### config.mk
export PLATFORM = asap7
export DESIGN_NAME = exception_sequencer_flat
export DESIGN_NICKNAME = d
export VERILOG_FILES = /design/src/rtl/exception_sequencer_pkg.sv /design/src/rtl/exception_sequencer_if.sv /design/src/rtl/exception_sequencer_enc.sv /design/src/rtl/exception_sequencer.sv /design/src/flat_wrapper.sv
export SDC_FILE = /design/constraint.sdc
export NUM_CORES = 1
export LEC_CHECK = 0
export BUFFER_PORTS_ARGS = -buffer_cell BUFx2_ASAP7_75t_R
export CORE_MARGIN = 1
export CORE_UTILIZATION = 45
export CORNER = BC
export DETAILED_ROUTE_END_ITERATION = 10
export GPL_ROUTABILITY_DRIVEN = 0
export PLACE_DENSITY = 0.76
export SKIP_CTS_REPAIR_TIMING = 1
export SYNTH_ARGS = -nofsm -noshare
export SYNTH_HDL_FRONTEND = slang
export SYNTH_HIERARCHICAL = 1
export SYNTH_MINIMUM_KEEP_SIZE = 0
export SYNTH_SLANG_ARGS = --single-unit
### constraint.sdc
# times in ps, capacitances in fF
create_clock -name clk -period 170 [get_ports clk]
set_input_delay 17 -clock clk [delete_from_list [all_inputs] [get_ports clk]]
set_output_delay 17 -clock clk [all_outputs]
set_load 5 [all_outputs]
### src/rtl/exception_sequencer_pkg.sv
// Shared types for the exception sequencer: FSM states, cause codes and the
// handler vector addresses used by the exception-address mux owner.
package exc_pkg;

  typedef enum logic [2:0] {
    IDLE,
    SAVE_EPC,
    READ_VEC,
    WAIT_MEM,
    LOAD_PC
  } state_t;

  typedef enum logic [1:0] {
    EXC_NONE   = 2'b00,
    EXC_OPCODE = 2'b01,
    EXC_OVF    = 2'b10,
    EXC_DIV0   = 2'b11
  } cause_t;

  localparam logic [7:0] VEC_OPCODE = 8'd253;
  localparam logic [7:0] VEC_OVF    = 8'd254;
  localparam logic [7:0] VEC_DIV0   = 8'd255;

  function automatic logic [7:0] vector_addr(input cause_t c);
    case (c)
      EXC_OPCODE: vector_addr = VEC_OPCODE;
      EXC_OVF:    vector_addr = VEC_OVF;
      EXC_DIV0:   vector_addr = VEC_DIV0;
      default:    vector_addr = 8'd0;
    endcase
  endfunction

endpackage

### src/rtl/exception_sequencer_if.sv
// Exception flags in, mux select / strobes / PC vector out. The sequencer
// takes the master side; the control unit, ALU, memory and PC path the slave.
interface exception_sequencer_if;
  import exc_pkg::*;

  logic         exc_opcode;
  logic         exc_overflow;
  logic         exc_div0;
  logic [7:0]   mem_byte;
  cause_t       escolha;
  logic         epc_write;
  logic         mem_read;
  logic         pc_write;
  logic [31:0]  pc_vector;
  logic         busy;
  cause_t       cause;

  modport master (
    input  exc_opcode, exc_overflow, exc_div0, mem_byte,
    output escolha, epc_write, mem_read, pc_write, pc_vector, busy, cause
  );

  modport slave (
    output exc_opcode, exc_overflow, exc_div0, mem_byte,
    input  escolha, epc_write, mem_read, pc_write, pc_vector, busy, cause
  );

endinterface

### src/rtl/exception_sequencer_enc.sv
// Fixed-priority encoder of the raw exception flags: opcode > overflow > div0.
module exc_priority_enc
  import exc_pkg::*;
(
  input  logic   opcode,
  input  logic   overflow,
  input  logic   div0,
  output cause_t cause
);

  always_comb begin
    cause = EXC_NONE;
    if (opcode)
      cause = EXC_OPCODE;
    else if (overflow)
      cause = EXC_OVF;
    else if (div0)
      cause = EXC_DIV0;
  end

endmodule

### src/rtl/exception_sequencer.sv
// Multicycle exception sequencer: stalls the main FSM, saves EPC, fetches the
// handler vector byte and loads it into PC. All outputs are Moore registers.
module exception_sequencer
  import exc_pkg::*;
#(
  parameter int MEM_WAIT = 2
) (
  input  logic                  clk,
  input  logic                  reset_n,
  exception_sequencer_if.master bus
);

  localparam logic [2:0] WAIT_LOAD = 3'(MEM_WAIT - 1);

  state_t      state, state_nxt;
  logic [2:0]  wait_cnt, wait_nxt;
  cause_t      cause_q, cause_nxt, sel_cause;
  logic [7:0]  vec_q, vec_nxt;

  exc_priority_enc u_enc (
    .opcode   (bus.exc_opcode),
    .overflow (bus.exc_overflow),
    .div0     (bus.exc_div0),
    .cause    (sel_cause)
  );

  always_comb begin
    state_nxt = state;
    wait_nxt  = wait_cnt;
    cause_nxt = cause_q;
    vec_nxt   = vec_q;
    case (state)
      IDLE: begin
        if (sel_cause != EXC_NONE) begin
          cause_nxt = sel_cause;
          state_nxt = SAVE_EPC;
        end
      end
      SAVE_EPC: state_nxt = READ_VEC;
      READ_VEC: begin
        wait_nxt  = WAIT_LOAD;
        state_nxt = WAIT_MEM;
      end
      WAIT_MEM: begin
        if (wait_cnt == 3'd0) begin
          vec_nxt   = bus.mem_byte;
          state_nxt = LOAD_PC;
        end else begin
          wait_nxt = wait_cnt - 3'd1;
        end
      end
      LOAD_PC:  state_nxt = IDLE;
      default:  state_nxt = IDLE;
    endcase
  end

  // Strobes are decoded from the next state so they line up with the state they belong to.
  always_ff @(posedge clk or negedge reset_n) begin
    if (!reset_n) begin
      state         <= IDLE;
      wait_cnt      <= 3'd0;
      cause_q       <= EXC_NONE;
      vec_q         <= 8'd0;
      bus.escolha   <= EXC_NONE;
      bus.epc_write <= 1'b0;
      bus.mem_read  <= 1'b0;
      bus.pc_write  <= 1'b0;
      bus.busy      <= 1'b0;
    end else begin
      state         <= state_nxt;
      wait_cnt      <= wait_nxt;
      cause_q       <= cause_nxt;
      vec_q         <= vec_nxt;
      bus.escolha   <= (state_nxt != IDLE) ? cause_nxt : EXC_NONE;
      bus.epc_write <= (state_nxt == SAVE_EPC);
      bus.mem_read  <= (state_nxt == READ_VEC);
      bus.pc_write  <= (state_nxt == LOAD_PC);
      bus.busy      <= (state_nxt != IDLE);
    end
  end

  assign bus.pc_vector = {24'd0, vec_q};
  assign bus.cause     = cause_q;

endmodule
### src/flat_wrapper.sv
// flat-port wrapper written by rule: the top's interface ports become plain ports
module exception_sequencer_flat import exc_pkg::*;
#(
  parameter int MEM_WAIT = 2
)
  (clk, reset_n, bus_exc_opcode, bus_exc_overflow, bus_exc_div0, bus_mem_byte, bus_escolha, bus_epc_write, bus_mem_read, bus_pc_write, bus_pc_vector, bus_busy, bus_cause);
  exception_sequencer_if bus_i ();
  input  logic clk;
  input  logic reset_n;
  input wire logic [$bits(bus_i.exc_opcode)-1:0] bus_exc_opcode;
  input wire logic [$bits(bus_i.exc_overflow)-1:0] bus_exc_overflow;
  input wire logic [$bits(bus_i.exc_div0)-1:0] bus_exc_div0;
  input wire logic [$bits(bus_i.mem_byte)-1:0] bus_mem_byte;
  output wire logic [$bits(bus_i.escolha)-1:0] bus_escolha;
  output wire logic [$bits(bus_i.epc_write)-1:0] bus_epc_write;
  output wire logic [$bits(bus_i.mem_read)-1:0] bus_mem_read;
  output wire logic [$bits(bus_i.pc_write)-1:0] bus_pc_write;
  output wire logic [$bits(bus_i.pc_vector)-1:0] bus_pc_vector;
  output wire logic [$bits(bus_i.busy)-1:0] bus_busy;
  output wire logic [$bits(bus_i.cause)-1:0] bus_cause;
  assign bus_i.exc_opcode = bus_exc_opcode;
  assign bus_i.exc_overflow = bus_exc_overflow;
  assign bus_i.exc_div0 = bus_exc_div0;
  assign bus_i.mem_byte = bus_mem_byte;
  assign bus_escolha = bus_i.escolha;
  assign bus_epc_write = bus_i.epc_write;
  assign bus_mem_read = bus_i.mem_read;
  assign bus_pc_write = bus_i.pc_write;
  assign bus_pc_vector = bus_i.pc_vector;
  assign bus_busy = bus_i.busy;
  assign bus_cause = bus_i.cause;
  exception_sequencer #(.MEM_WAIT(MEM_WAIT)) u_core (.clk(clk), .reset_n(reset_n), .bus(bus_i));
endmodule
==> results of run 1 <==
[final cells by class]
class | count | area (um2)
fillers | 188 | 13.0
flip-flops and latches | 21 | 7.96
clock buffers | 4 | 0.452
repair buffers | 42 | 3.09
tie cells | 45 | 1.97
multi-input cells | 43 | 4.26
inverters | 24 | 1.14
well taps | 42 | 1.22
[per-stage QoR]
step | cell area, um2 | hold WS [ps] | util
2_1_floorplan | 17.4 | 0.0965 | -
3_3_place_gp | 18.7 | 27.5 | 0.567
3_5_place_dp | 18.7 | 27.7 | 0.567
4_1_cts | 19.2 | -12.0 | 0.581
5_1_grt | 20.1 | 4.35 | 0.608
6_report | 20.1 | 6.19 | 0.608
[cell usage after synthesis]
cell | count | area share
AND2x2 | 11 | 0.062
AND3x1 | 1 | 0.0057
AND3x4 | 1 | 0.013
AO21x1 | 4 | 0.023
AO21x2 | 10 | 0.066
AO32x1 | 1 | 0.0075
AOI21x1 | 4 | 0.030
BUFx2 | 24 | 0.11
BUFx6f | 2 | 0.019
DFFASRHQNx1 | 21 | 0.51
INVx1 | 22 | 0.062
INVx4 | 2 | 0.011
NAND2x1 | 3 | 0.017
NOR2x1 | 1 | 0.0057
OA21x2 | 3 | 0.020
OR2x2 | 2 | 0.011
OR3x1 | 1 | 0.0057
OR5x1 | 1 | 0.0075
TIEHIx1 | 1 | 0.0028
TIELOx1 | 1 | 0.0028
[path summary, 6_finish.rpt]
kind	endpoint	slack, ps
setup / recovery	u_core/vec_q[1]$_DFFE_PN0P_	5
hold / removal	u_core/vec_q[3]$_DFFE_PN0P_	6
setup reg to reg	u_core/vec_q[1]$_DFFE_PN0P_	5
hold reg to reg	u_core/wait_cnt[2]$_DFFE_PN0P_	42
max in group asynchronous	u_core/vec_q[6]$_DFFE_PN0P_	113
min in group asynchronous	u_core/vec_q[0]$_DFFE_PN0P_	8
[critical path, cell delays in order, from the launching register on]
cell         delay (ps)
DFFASRHQNx1          63
OR5x2                56
INVx4                14
AO21x2               18
[power by group through the flow]
| stage | sequential, uW | clock, uW | combinational (uW) |
|---|---|---|---|
| final | 332 | 121 | 549 |
| after CTS | 332 | 124 | 546 |
| after global routing | 337 | 129 | 572 |
| after floorplan | 331 | 0 | 462 |
| after detailed placement | 338 | 0 | 544 |
| after global placement | 337 | 0 | 537 |
[kinds of logic (layout without fill, tap and decap cells)]
| logic type | after synthesis | after routing |
|---|---|---|
| DFF | 21 | 21 |
| buffers and inverters | 50 | 70 |
| AOI/OAI and AO/OA | 22 | 22 |
| other | 2 | 45 |
| and+or+nand+nor | 21 | 21 |
[metal layers]
metal	part of all wire	global-route usage	vias up	routed length (um)
M7	0	0	-	0
M6	0	0	0	0
M5	0.087	0.0339	0	25
M4	0.11	0.0229	32	32
M3	0.48	0.106	96	136
M2	0.32	0.107	546	92
M1	-	-	406	-
[state kept, by name, summed over array words and instances, names as in the netlist]
register              cells
u_core/vec_q              8
u_core/wait_cnt           3
u_core/bus.cause          2
u_core/bus.escolha        2
u_core/state              2
u_core/bus.busy           1
u_core/bus.epc_write      1
u_core/bus.mem_read       1
u_core/bus.pc_write       1
==> impl_metrics.json, run 1 <==
{
  "synth_cells": 116,
  "drv_slew": 0,
  "coreArea_um2": 33.1,
  "power_density_nw_per_um2": 49900,
  "slew_headroom": 0.818,
  "cts_inserted_buffers": 3,
  "grt_max_degree": 22,
  "cts_tree": "built",
  "vias_per_cell": 4.89,
  "route.detailed.drc": 0,
  "min_path_cells": 3,
  "synth_xor_xnor_area_share": 0,
  "synth_comb_area_leader": "buffers and inverters",
  "setup_violations": 0,
  "status": "complete, no violations",
  "die_x_um": 7.86,
  "antenna_left": 0,
  "finalNonFillerCells": 221,
  "min_from": "bus_mem_byte[3]",
  "drive_above_1_share": 0.425,
  "grt_pass1_wl_um": 426,
  "crit_fanout": 9,
  "drt_pass1_iterations": 2,
  "antennaDiodeCount": 0,
  "h-tree-depth": 1,
  "worst_pin_slew_ps": 58.1,
  "yosys_warnings": 34,
  "internal_power_uw": 598,
  "ios": 53,
  "layout.nets": 193,
  "fin_crit_ps": 165,
  "grt-ovfl-total": 0,
  "vdd_drop_max_mv": 26.8,
  "dp_cells": 205,
  "synth-compound-area-share": 0.146,
  "ys_seq_area_frac": 0.515,
  "clock_latency_ps": 35,
  "die-area_um2": 61.8,
  "setup_tns_ps": 0,
  "seqPwrFrac": 0.331,
  "via_count": 1080,
  "fp.dieH_um": 7.86,
  "critPathLaunch": "u_core/state[0]$_DFF_PN0_",
  "cp-end-kind": "flop",
  "synth-simple-area-share": 0.128,
  "final_common_cell": "BUFx2",
  "synthAdderAreaFrac": 0,
  "syn_to_final_growth_pct": 29.9,
  "cp_data_required_time_ps": 192,
  "fmax_mhz": 6070,
  "rsz0062_at_grt": "no",
  "wl_um": 286,
  "yosysUniqueCellTypes": 20,
  "p_sw_uw": 404,
  "dp_hpwl_um": 225,
  "globalRouteTotalUtil": 0.0543,
  "hold_violations": 0,
  "first_global_vias": 1025,
  "mostFrequentLayoutCells": "BUFx2 (43), TIELOx1 (24), INVx1 (22), DFFASRHQNx1 (21), TIEHIx1 (21)",
  "ys_seq_elements": 21,
  "port_buffers": 28,
  "final.setup_skew_ps": 2.82,
  "avgSynthCellArea_um2": 0.133,
  "period_share": 0.970,
  "clock_sinks": 21,
  "root_buffer": "BUFx2",
  "syn_area_um2": 15.5,
  "drt-initial-drc-count": 19,
  "rr_worst_depth": 3,
  "rows": 21,
  "setup_ws_ps": 5.15,
  "leakage_uw": 0.00859,
  "path_clk_slew_ps": 26,
  "cts_buffer_depth": 2,
  "power.share.combinational": 0.548,
  "startpoint_type": "flop",
  "worstPathArrival_ps": 187,
  "fin_total_pwr_uw": 1000,
  "path_class": "flop to flop",
  "hold_class": "primary input to flop",
  "r2r-start": "u_core/state[0]$_DFF_PN0_",
  "sw_frac_of_total": 0.403,
  "clkPwrFrac": 0.121,
  "initial_utilization": 0.468,
  "routedWlPerCell_um": 1.29,
  "place_ws_ps": 3.76,
  "drv_cap": 0
}
Power figures use the tool's default switching activity.
==> inputs of run 2 (changes only) <==
--- a/config.mk
+++ b/config.mk
@@ -6,7 +6,7 @@
 export NUM_CORES = 1
 export LEC_CHECK = 0
 export BUFFER_PORTS_ARGS = -buffer_cell BUFx2_ASAP7_75t_R
-export CORE_MARGIN = 1
+export CORE_MARGIN = 2.5
 export CORE_UTILIZATION = 45
 export CORNER = BC
 export DETAILED_ROUTE_END_ITERATION = 10
==> run 2 against run 1 <==
Global-route usage shrank 1.9 points. Sequential share of layout area decreased by 0.26 points. Flip-flop and latch count did not move. Final area grew 0.65%. Clock power about the same. Die area increased by 91%. Setup slack improved by 4.2 ps. Clock skew rose by 0.088 ps. Hold slack gained 0.63 ps. Final cell count unchanged.
==> impl_metrics.json, run 2 (synthesized netlist as in run 1, its figures left out) <==
{
  "hold_violations": 0,
  "critical-path-top-delay-family": "flip-flops",
  "wl_m4_um": 46,
  "syn_to_final_growth_pct": 30.7,
  "cp-end-kind": "flop",
  "worst_pin_slew_ps": 55.5,
  "ios": 53,
  "die-area_um2": 118,
  "internal_power_uw": 609,
  "grt-ovfl-total": 0,
  "power_density_nw_per_um2": 50300,
  "worstPathCellList": "BUFx3 > AND3x4 > OA21x2 > AO21x2 > AND2x2",
  "cp_data_required_time_ps": 192,
  "place_ws_ps": 8.10,
  "root_buffer": "BUFx2",
  "fin_crit_ps": 161,
  "status": "complete, no violations",
  "vdd_drop_max_mv": 24.7,
  "finalNonFillerCells": 221,
  "antenna_left": 0,
  "seqPwrFrac": 0.316,
  "drv_cap": 0,
  "worstPathArrival_ps": 183,
  "setup_ws_ps": 9.40,
  "via_count": 1082,
  "fp.dieH_um": 10.9,
  "cts_tree": "built",
  "hold_class": "primary input to flop",
  "layout.nets": 195,
  "period_share": 0.945,
  "wl_um": 357,
  "rsz0062_at_grt": "no",
  "top_register": "u_core/vec_q",
  "p_sw_uw": 408,
  "fin_util": 0.648,
  "antennaDiodeCount": 0,
  "cts_inserted_buffers": 3,
  "drt_pass1_iterations": 3,
  "dp_cells": 206,
  "die_x_um": 10.9,
  "largest_reg_flops": 8,
  "rows": 20,
  "grt_pass1_wl_um": 526,
  "final_common_cell": "BUFx2",
  "route.detailed.drc": 0,
  "cts_buffer_depth": 2,
  "path_class": "flop to flop",
  "dp_hpwl_um": 306,
  "final.setup_skew_ps": 2.91,
  "leakage_uw": 0.00883,
  "wl_m2_um": 117,
  "setup_violations": 0,
  "wl_m3_um": 164,
  "top_layer_used": "M5",
  "globalRouteTotalUtil": 0.0350,
  "port_buffers": 28,
  "drv_slew": 0,
  "path_clk_slew_ps": 26,
  "num-fill-cells": 180,
  "biggestRegsByFlops": "u_core/vec_q: 8 flops, u_core/wait_cnt: 3 flops",
  "slowest_delay_ps": 54,
  "routedWlPerCell_um": 1.62,
  "first_global_vias": 955,
  "slew_headroom": 0.826,
  "startpoint_type": "flop",
  "setup_tns_ps": 0,
  "drive_above_1_share": 0.431,
  "drt-initial-drc-count": 20,
  "cp_slowest_cell": "DFFASRHQNx1",
  "h-tree-depth": 1,
  "mostFrequentLayoutCells": "BUFx2 (42), TIELOx1 (24), INVx1 (22), DFFASRHQNx1 (21), TIEHIx1 (21)",
  "clkPwrFrac": 0.118,
  "grt_max_degree": 22,
  "power.share.combinational": 0.566,
  "path_buf_inv": 1,
  "vias_per_cell": 4.90,
  "clock_sinks": 21,
  "clock_latency_ps": 34,
  "fin_total_pwr_uw": 1020,
  "fmax_mhz": 6230,
  "sw_frac_of_total": 0.401,
  "initial_utilization": 0.496,
  "crit_fanout": 5,
  "coreArea_um2": 31.2
}
## run 2: cell count changes in the layout (fill, tap and decap cells not counted)
cell   previous run  this run
BUFx3             2         5
BUFx2            43        42
## run 2: final cells by class
type	count	area, um2	area share
Sequential cell	21	7.96	0.394
Multi-Input combinational cell	43	4.26	0.211
Timing Repair Buffer	44	3.28	0.162
Tie cell	45	1.97	0.0973
Tap cell	40	1.17	0.0577
Inverter	24	1.14	0.0562
Clock buffer	4	0.452	0.0224
## run 2: final timing paths
path	start	endpoint	slack, ps	cells after the start
min	bus_mem_byte[7]	u_core/vec_q[7]$_DFFE_PN0P_	7	3
max in group asynchronous	reset_n	u_core/vec_q[4]$_DFFE_PN0P_	119	4
max reg2reg	u_core/bus.pc_write$_DFF_PN0_	u_core/bus.escolha[0]$_DFF_PN0_	9	5
min in group asynchronous	reset_n	u_core/vec_q[0]$_DFFE_PN0P_	8	3
max	u_core/bus.pc_write$_DFF_PN0_	u_core/bus.escolha[0]$_DFF_PN0_	9	5
min reg2reg	u_core/wait_cnt[2]$_DFFE_PN0P_	u_core/wait_cnt[2]$_DFFE_PN0P_	50	2
## run 2: per-stage QoR
stage	cell area [um2]	hold WS (ps)
finish	20.2	6.82
global route	20.2	5.91
CTS	19.4	-11.4
detailed placement	19.0	27.8
global placement	19.0	27.4
floorplan	17.4	0.0965
## run 2: worst reg2reg max path, delay by kind of cell (launching register included)
kind	cells	stage delay, ps
DFF	1	54
and+or+nand+nor	2	39
AOI/OAI and AO/OA	2	34
buffers and inverters	1	22
## run 2: power by group through the flow
| stage | registers (uW) | clock network, uW | logic [uW] |
|---|---|---|---|
| final | 321 | 120 | 576 |
| after global routing | 325 | 127 | 603 |
| after CTS | 322 | 122 | 574 |
| after detailed placement | 327 | 0 | 573 |
| after global placement | 326 | 0 | 568 |
| after floorplan | 331 | 0 | 462 |
## run 2: routing by layer
metal | vias up | GRT usage
M7 | - | 0
M6 | 0 | 0
M5 | 0 | 0.0159
M4 | 29 | 0.0213
M3 | 98 | 0.0648
M2 | 545 | 0.0702
M1 | 410 | -
==> inputs of run 3 (changes only) <==
--- a/config.mk
+++ b/config.mk
@@ -5,13 +5,14 @@
 export SDC_FILE = /design/constraint.sdc
 export NUM_CORES = 1
 export LEC_CHECK = 0
+export ABC_AREA = 1
 export BUFFER_PORTS_ARGS = -buffer_cell BUFx2_ASAP7_75t_R
 export CORE_MARGIN = 2.5
 export CORE_UTILIZATION = 45
 export CORNER = BC
 export DETAILED_ROUTE_END_ITERATION = 10
 export GPL_ROUTABILITY_DRIVEN = 0
-export PLACE_DENSITY = 0.76
+export PLACE_DENSITY = 0.74
 export SKIP_CTS_REPAIR_TIMING = 1
 export SYNTH_ARGS = -nofsm -noshare
 export SYNTH_HDL_FRONTEND = slang
==> run 3 against run 2 <==
Non-clock buffer count rose by 3. Wire length increased by 8.7%. Synthesized cell count grew 21%. Sequential power is 19% higher. Global-route usage increased by 0.14 points. Sequential share of layout area decreased by 5.3 points. Hold slack got worse by 5.4 ps. Critical path type unchanged. Largest cell class unchanged. Largest power group unchanged. Highest routed layer unchanged.
==> impl_metrics.json, run 3 <==
{
  "status": "complete, no violations",
  "synth-simple-area-share": 0.192,
  "via_count": 1176,
  "final_common_cell": "BUFx2",
  "root_buffer": "BUFx2",
  "drt-initial-drc-count": 12,
  "cts_buffer_depth": 2,
  "path_class": "flop to flop",
  "routedWlPerCell_um": 1.53,
  "antennaDiodeCount": 0,
  "drv_slew": 0,
  "setup_ws_ps": 10.5,
  "first_global_vias": 1118,
  "setup_violations": 0,
  "p_sw_uw": 641,
  "clock_sinks": 21,
  "min_from": "bus_mem_byte[7]",
  "die-area_um2": 129,
  "dp_hpwl_um": 331,
  "leakage_uw": 0.00997,
  "rows": 22,
  "power_density_nw_per_um2": 54300,
  "synth_cells": 140,
  "synthAdderAreaFrac": 0,
  "initial_utilization": 0.485,
  "dpl-instance-area_um2": 21.8,
  "fmax_mhz": 6270,
  "place_ws_ps": 13.4,
  "hold_end": "u_core/vec_q[7]$_DFFE_PN0P_",
  "period_share": 0.939,
  "synth-compound-area-share": 0.158,
  "startpoint_type": "flop",
  "worstPathArrival_ps": 184,
  "antenna_left": 0,
  "synth.top_cell.area_share": 0.437,
  "vias_per_cell": 4.65,
  "drt_pass1_iterations": 4,
  "port_buffers": 28,
  "globalRouteTotalUtil": 0.0364,
  "synth-async-reset-ratio": 1.00,
  "wl_um": 388,
  "path_clk_slew_ps": 27,
  "synth_flop_cell": "DFFASRHQNx1",
  "die_x_um": 11.4,
  "yosysUniqueCellTypes": 20,
  "hold_ws_ps": 1.40,
  "top_register": "u_core/vec_q",
  "setup_tns_ps": 0,
  "synth_most_common_cell": "INVx1",
  "rsz0062_at_grt": "no",
  "grt_pass1_wl_um": 573,
  "final_cell_area_um2": 23.4,
  "drv_cap": 0,
  "synthTopCellsByCount": "INVx1 (29), BUFx2 (24), DFFASRHQNx1 (21)",
  "syn_area_um2": 18.2,
  "ios": 53,
  "vdd_drop_max_mv": 14.2,
  "h-tree-depth": 1,
  "r2r-end": "u_core/bus.escolha[1]$_DFF_PN0_",
  "hold_class": "primary input to flop",
  "r2r-start": "u_core/bus.pc_write$_DFF_PN0_",
  "fin_crit_ps": 160,
  "sw_frac_of_total": 0.505,
  "largest_reg_flops": 8,
  "power.share.combinational": 0.603,
  "r2r_setup_slack_ps": 10,
  "cts_inserted_buffers": 3,
  "seqPwrFrac": 0.301,
  "min_path_cells": 4,
  "cp_data_required_time_ps": 195,
  "internal_power_uw": 629,
  "yosys_warnings": 34,
  "worst_pin_slew_ps": 60.2,
  "cts_tree": "built",
  "synth_xor_xnor_area_share": 0.00881,
  "grt_max_degree": 22,
  "coreArea_um2": 37.5,
  "synth_comb_area_leader": "buffers and inverters",
  "final.setup_skew_ps": 3.13,
  "hold_violations": 0,
  "fp.dieH_um": 11.4,
  "rr_worst_depth": 5,
  "layout.nets": 223,
  "mostFrequentLayoutCells": "BUFx2 (47), INVx1 (29), TIELOx1 (24), DFFASRHQNx1 (21), TIEHIx1 (21)",
  "ys_seq_elements": 21,
  "synth_area_leaders": "DFFASRHQNx1 (44%), OAI21x1 (12%), BUFx2 (9.6%), NAND2x1 (7.7%), INVx1 (7.0%)",
  "crit_fanout": 4,
  "synth_top_area_cell": "DFFASRHQNx1",
  "syn_to_final_growth_pct": 28.5,
  "avgSynthCellArea_um2": 0.130,
  "route.detailed.drc": 0,
  "clkPwrFrac": 0.096,
  "grt-ovfl-total": 0,
  "drive_above_1_share": 0.340,
  "biggestRegsByFlops": "u_core/vec_q: 8 flops, u_core/wait_cnt: 3 flops",
  "ys_seq_area_frac": 0.438,
  "slew_headroom": 0.812,
  "cp-end-kind": "flop",
  "clock_latency_ps": 35,
  "num-fill-cells": 189
}
[run 3: cell types whose count changed in the layout (fill, tap and decap cells not counted), sizes merged, moves of 2 or more]
cell   delta
OR2       -2
AND3      -2
BUF       +3
NOR2      +6
OA21      -3
NAND2    +19
INV      +11
OAI21    +19
AND2     -10
AO21     -12
[run 3: power groups by stage]
stage / sequential [uW] / combinational (uW) / clock (uW)
2_1_floorplan: 373 / 644 / 0
3_3_place_gp: 388 / 754 / 0
3_5_place_dp: 389 / 765 / 0
4_1_cts: 383 / 767 / 124
5_1_grt: 388 / 804 / 131
6_report: 382 / 766 / 122
[run 3: worst max-delay path by stage]
stage                             startpoint                         endpoint  slack, ps  depth (start not counted)
2_1_floorplan  u_core/bus.pc_write$_DFF_PN0_        u_core/state[1]$_DFF_PN0_         16                          4
5_1_grt        u_core/bus.pc_write$_DFF_PN0_  u_core/bus.escolha[1]$_DFF_PN0_          5                          5
3_5_place_dp   u_core/bus.pc_write$_DFF_PN0_  u_core/bus.escolha[1]$_DFF_PN0_         13                          5
6_report       u_core/bus.pc_write$_DFF_PN0_  u_core/bus.escolha[1]$_DFF_PN0_         10                          5
4_1_cts        u_core/bus.pc_write$_DFF_PN0_  u_core/bus.escolha[1]$_DFF_PN0_         11                          5
3_3_place_gp   u_core/bus.pc_write$_DFF_PN0_  u_core/bus.escolha[0]$_DFF_PN0_         17                          5
[run 3: logic make-up after synthesis]
group,count (synthesis)
buffers and inverters,60
AND/OR/NAND/NOR,31
AO/OA/AOI/OAI,25
flip-flops,21
other,2
XOR/XNOR,1
[run 3: critical path: stages, from the launching register on]
cell and delay, ps:
DFFASRHQNx1 65, NAND2x1 27, NOR2x2 18, NAND2x2 15
NAND2x1 12, AOI21x1 10
[run 3: metal layers]
| layer | up-vias | GRT usage | wire [um] |
|---|---|---|---|
| M7 | - | 0 | 0 |
| M6 | 0 | 0 | 0 |
| M5 | 0 | 0.0169 | 17 |
| M4 | 19 | 0.0390 | 81 |
| M3 | 74 | 0.0617 | 160 |
| M2 | 608 | 0.0643 | 128 |
| M1 | 475 | - | - |
[run 3: layout make-up]
cell class	count	area [um2]	area share
tie	45	1.97	0.0842
timing repair buffer	47	3.47	0.148
inverter	35	1.72	0.0736
multi-input combinational	57	6.53	0.279
clock buffer	4	0.452	0.0193
tap	44	1.28	0.0549
sequential	21	7.96	0.340
[run 3: through the flow]
step	instances	util	power (uW)
after CTS	237	0.592	1270
after detailed placement	233	0.580	1150
after floorplan	183	-	1020
after global placement	233	0.580	1140
final	253	0.623	1270
after global routing	253	0.623	1320
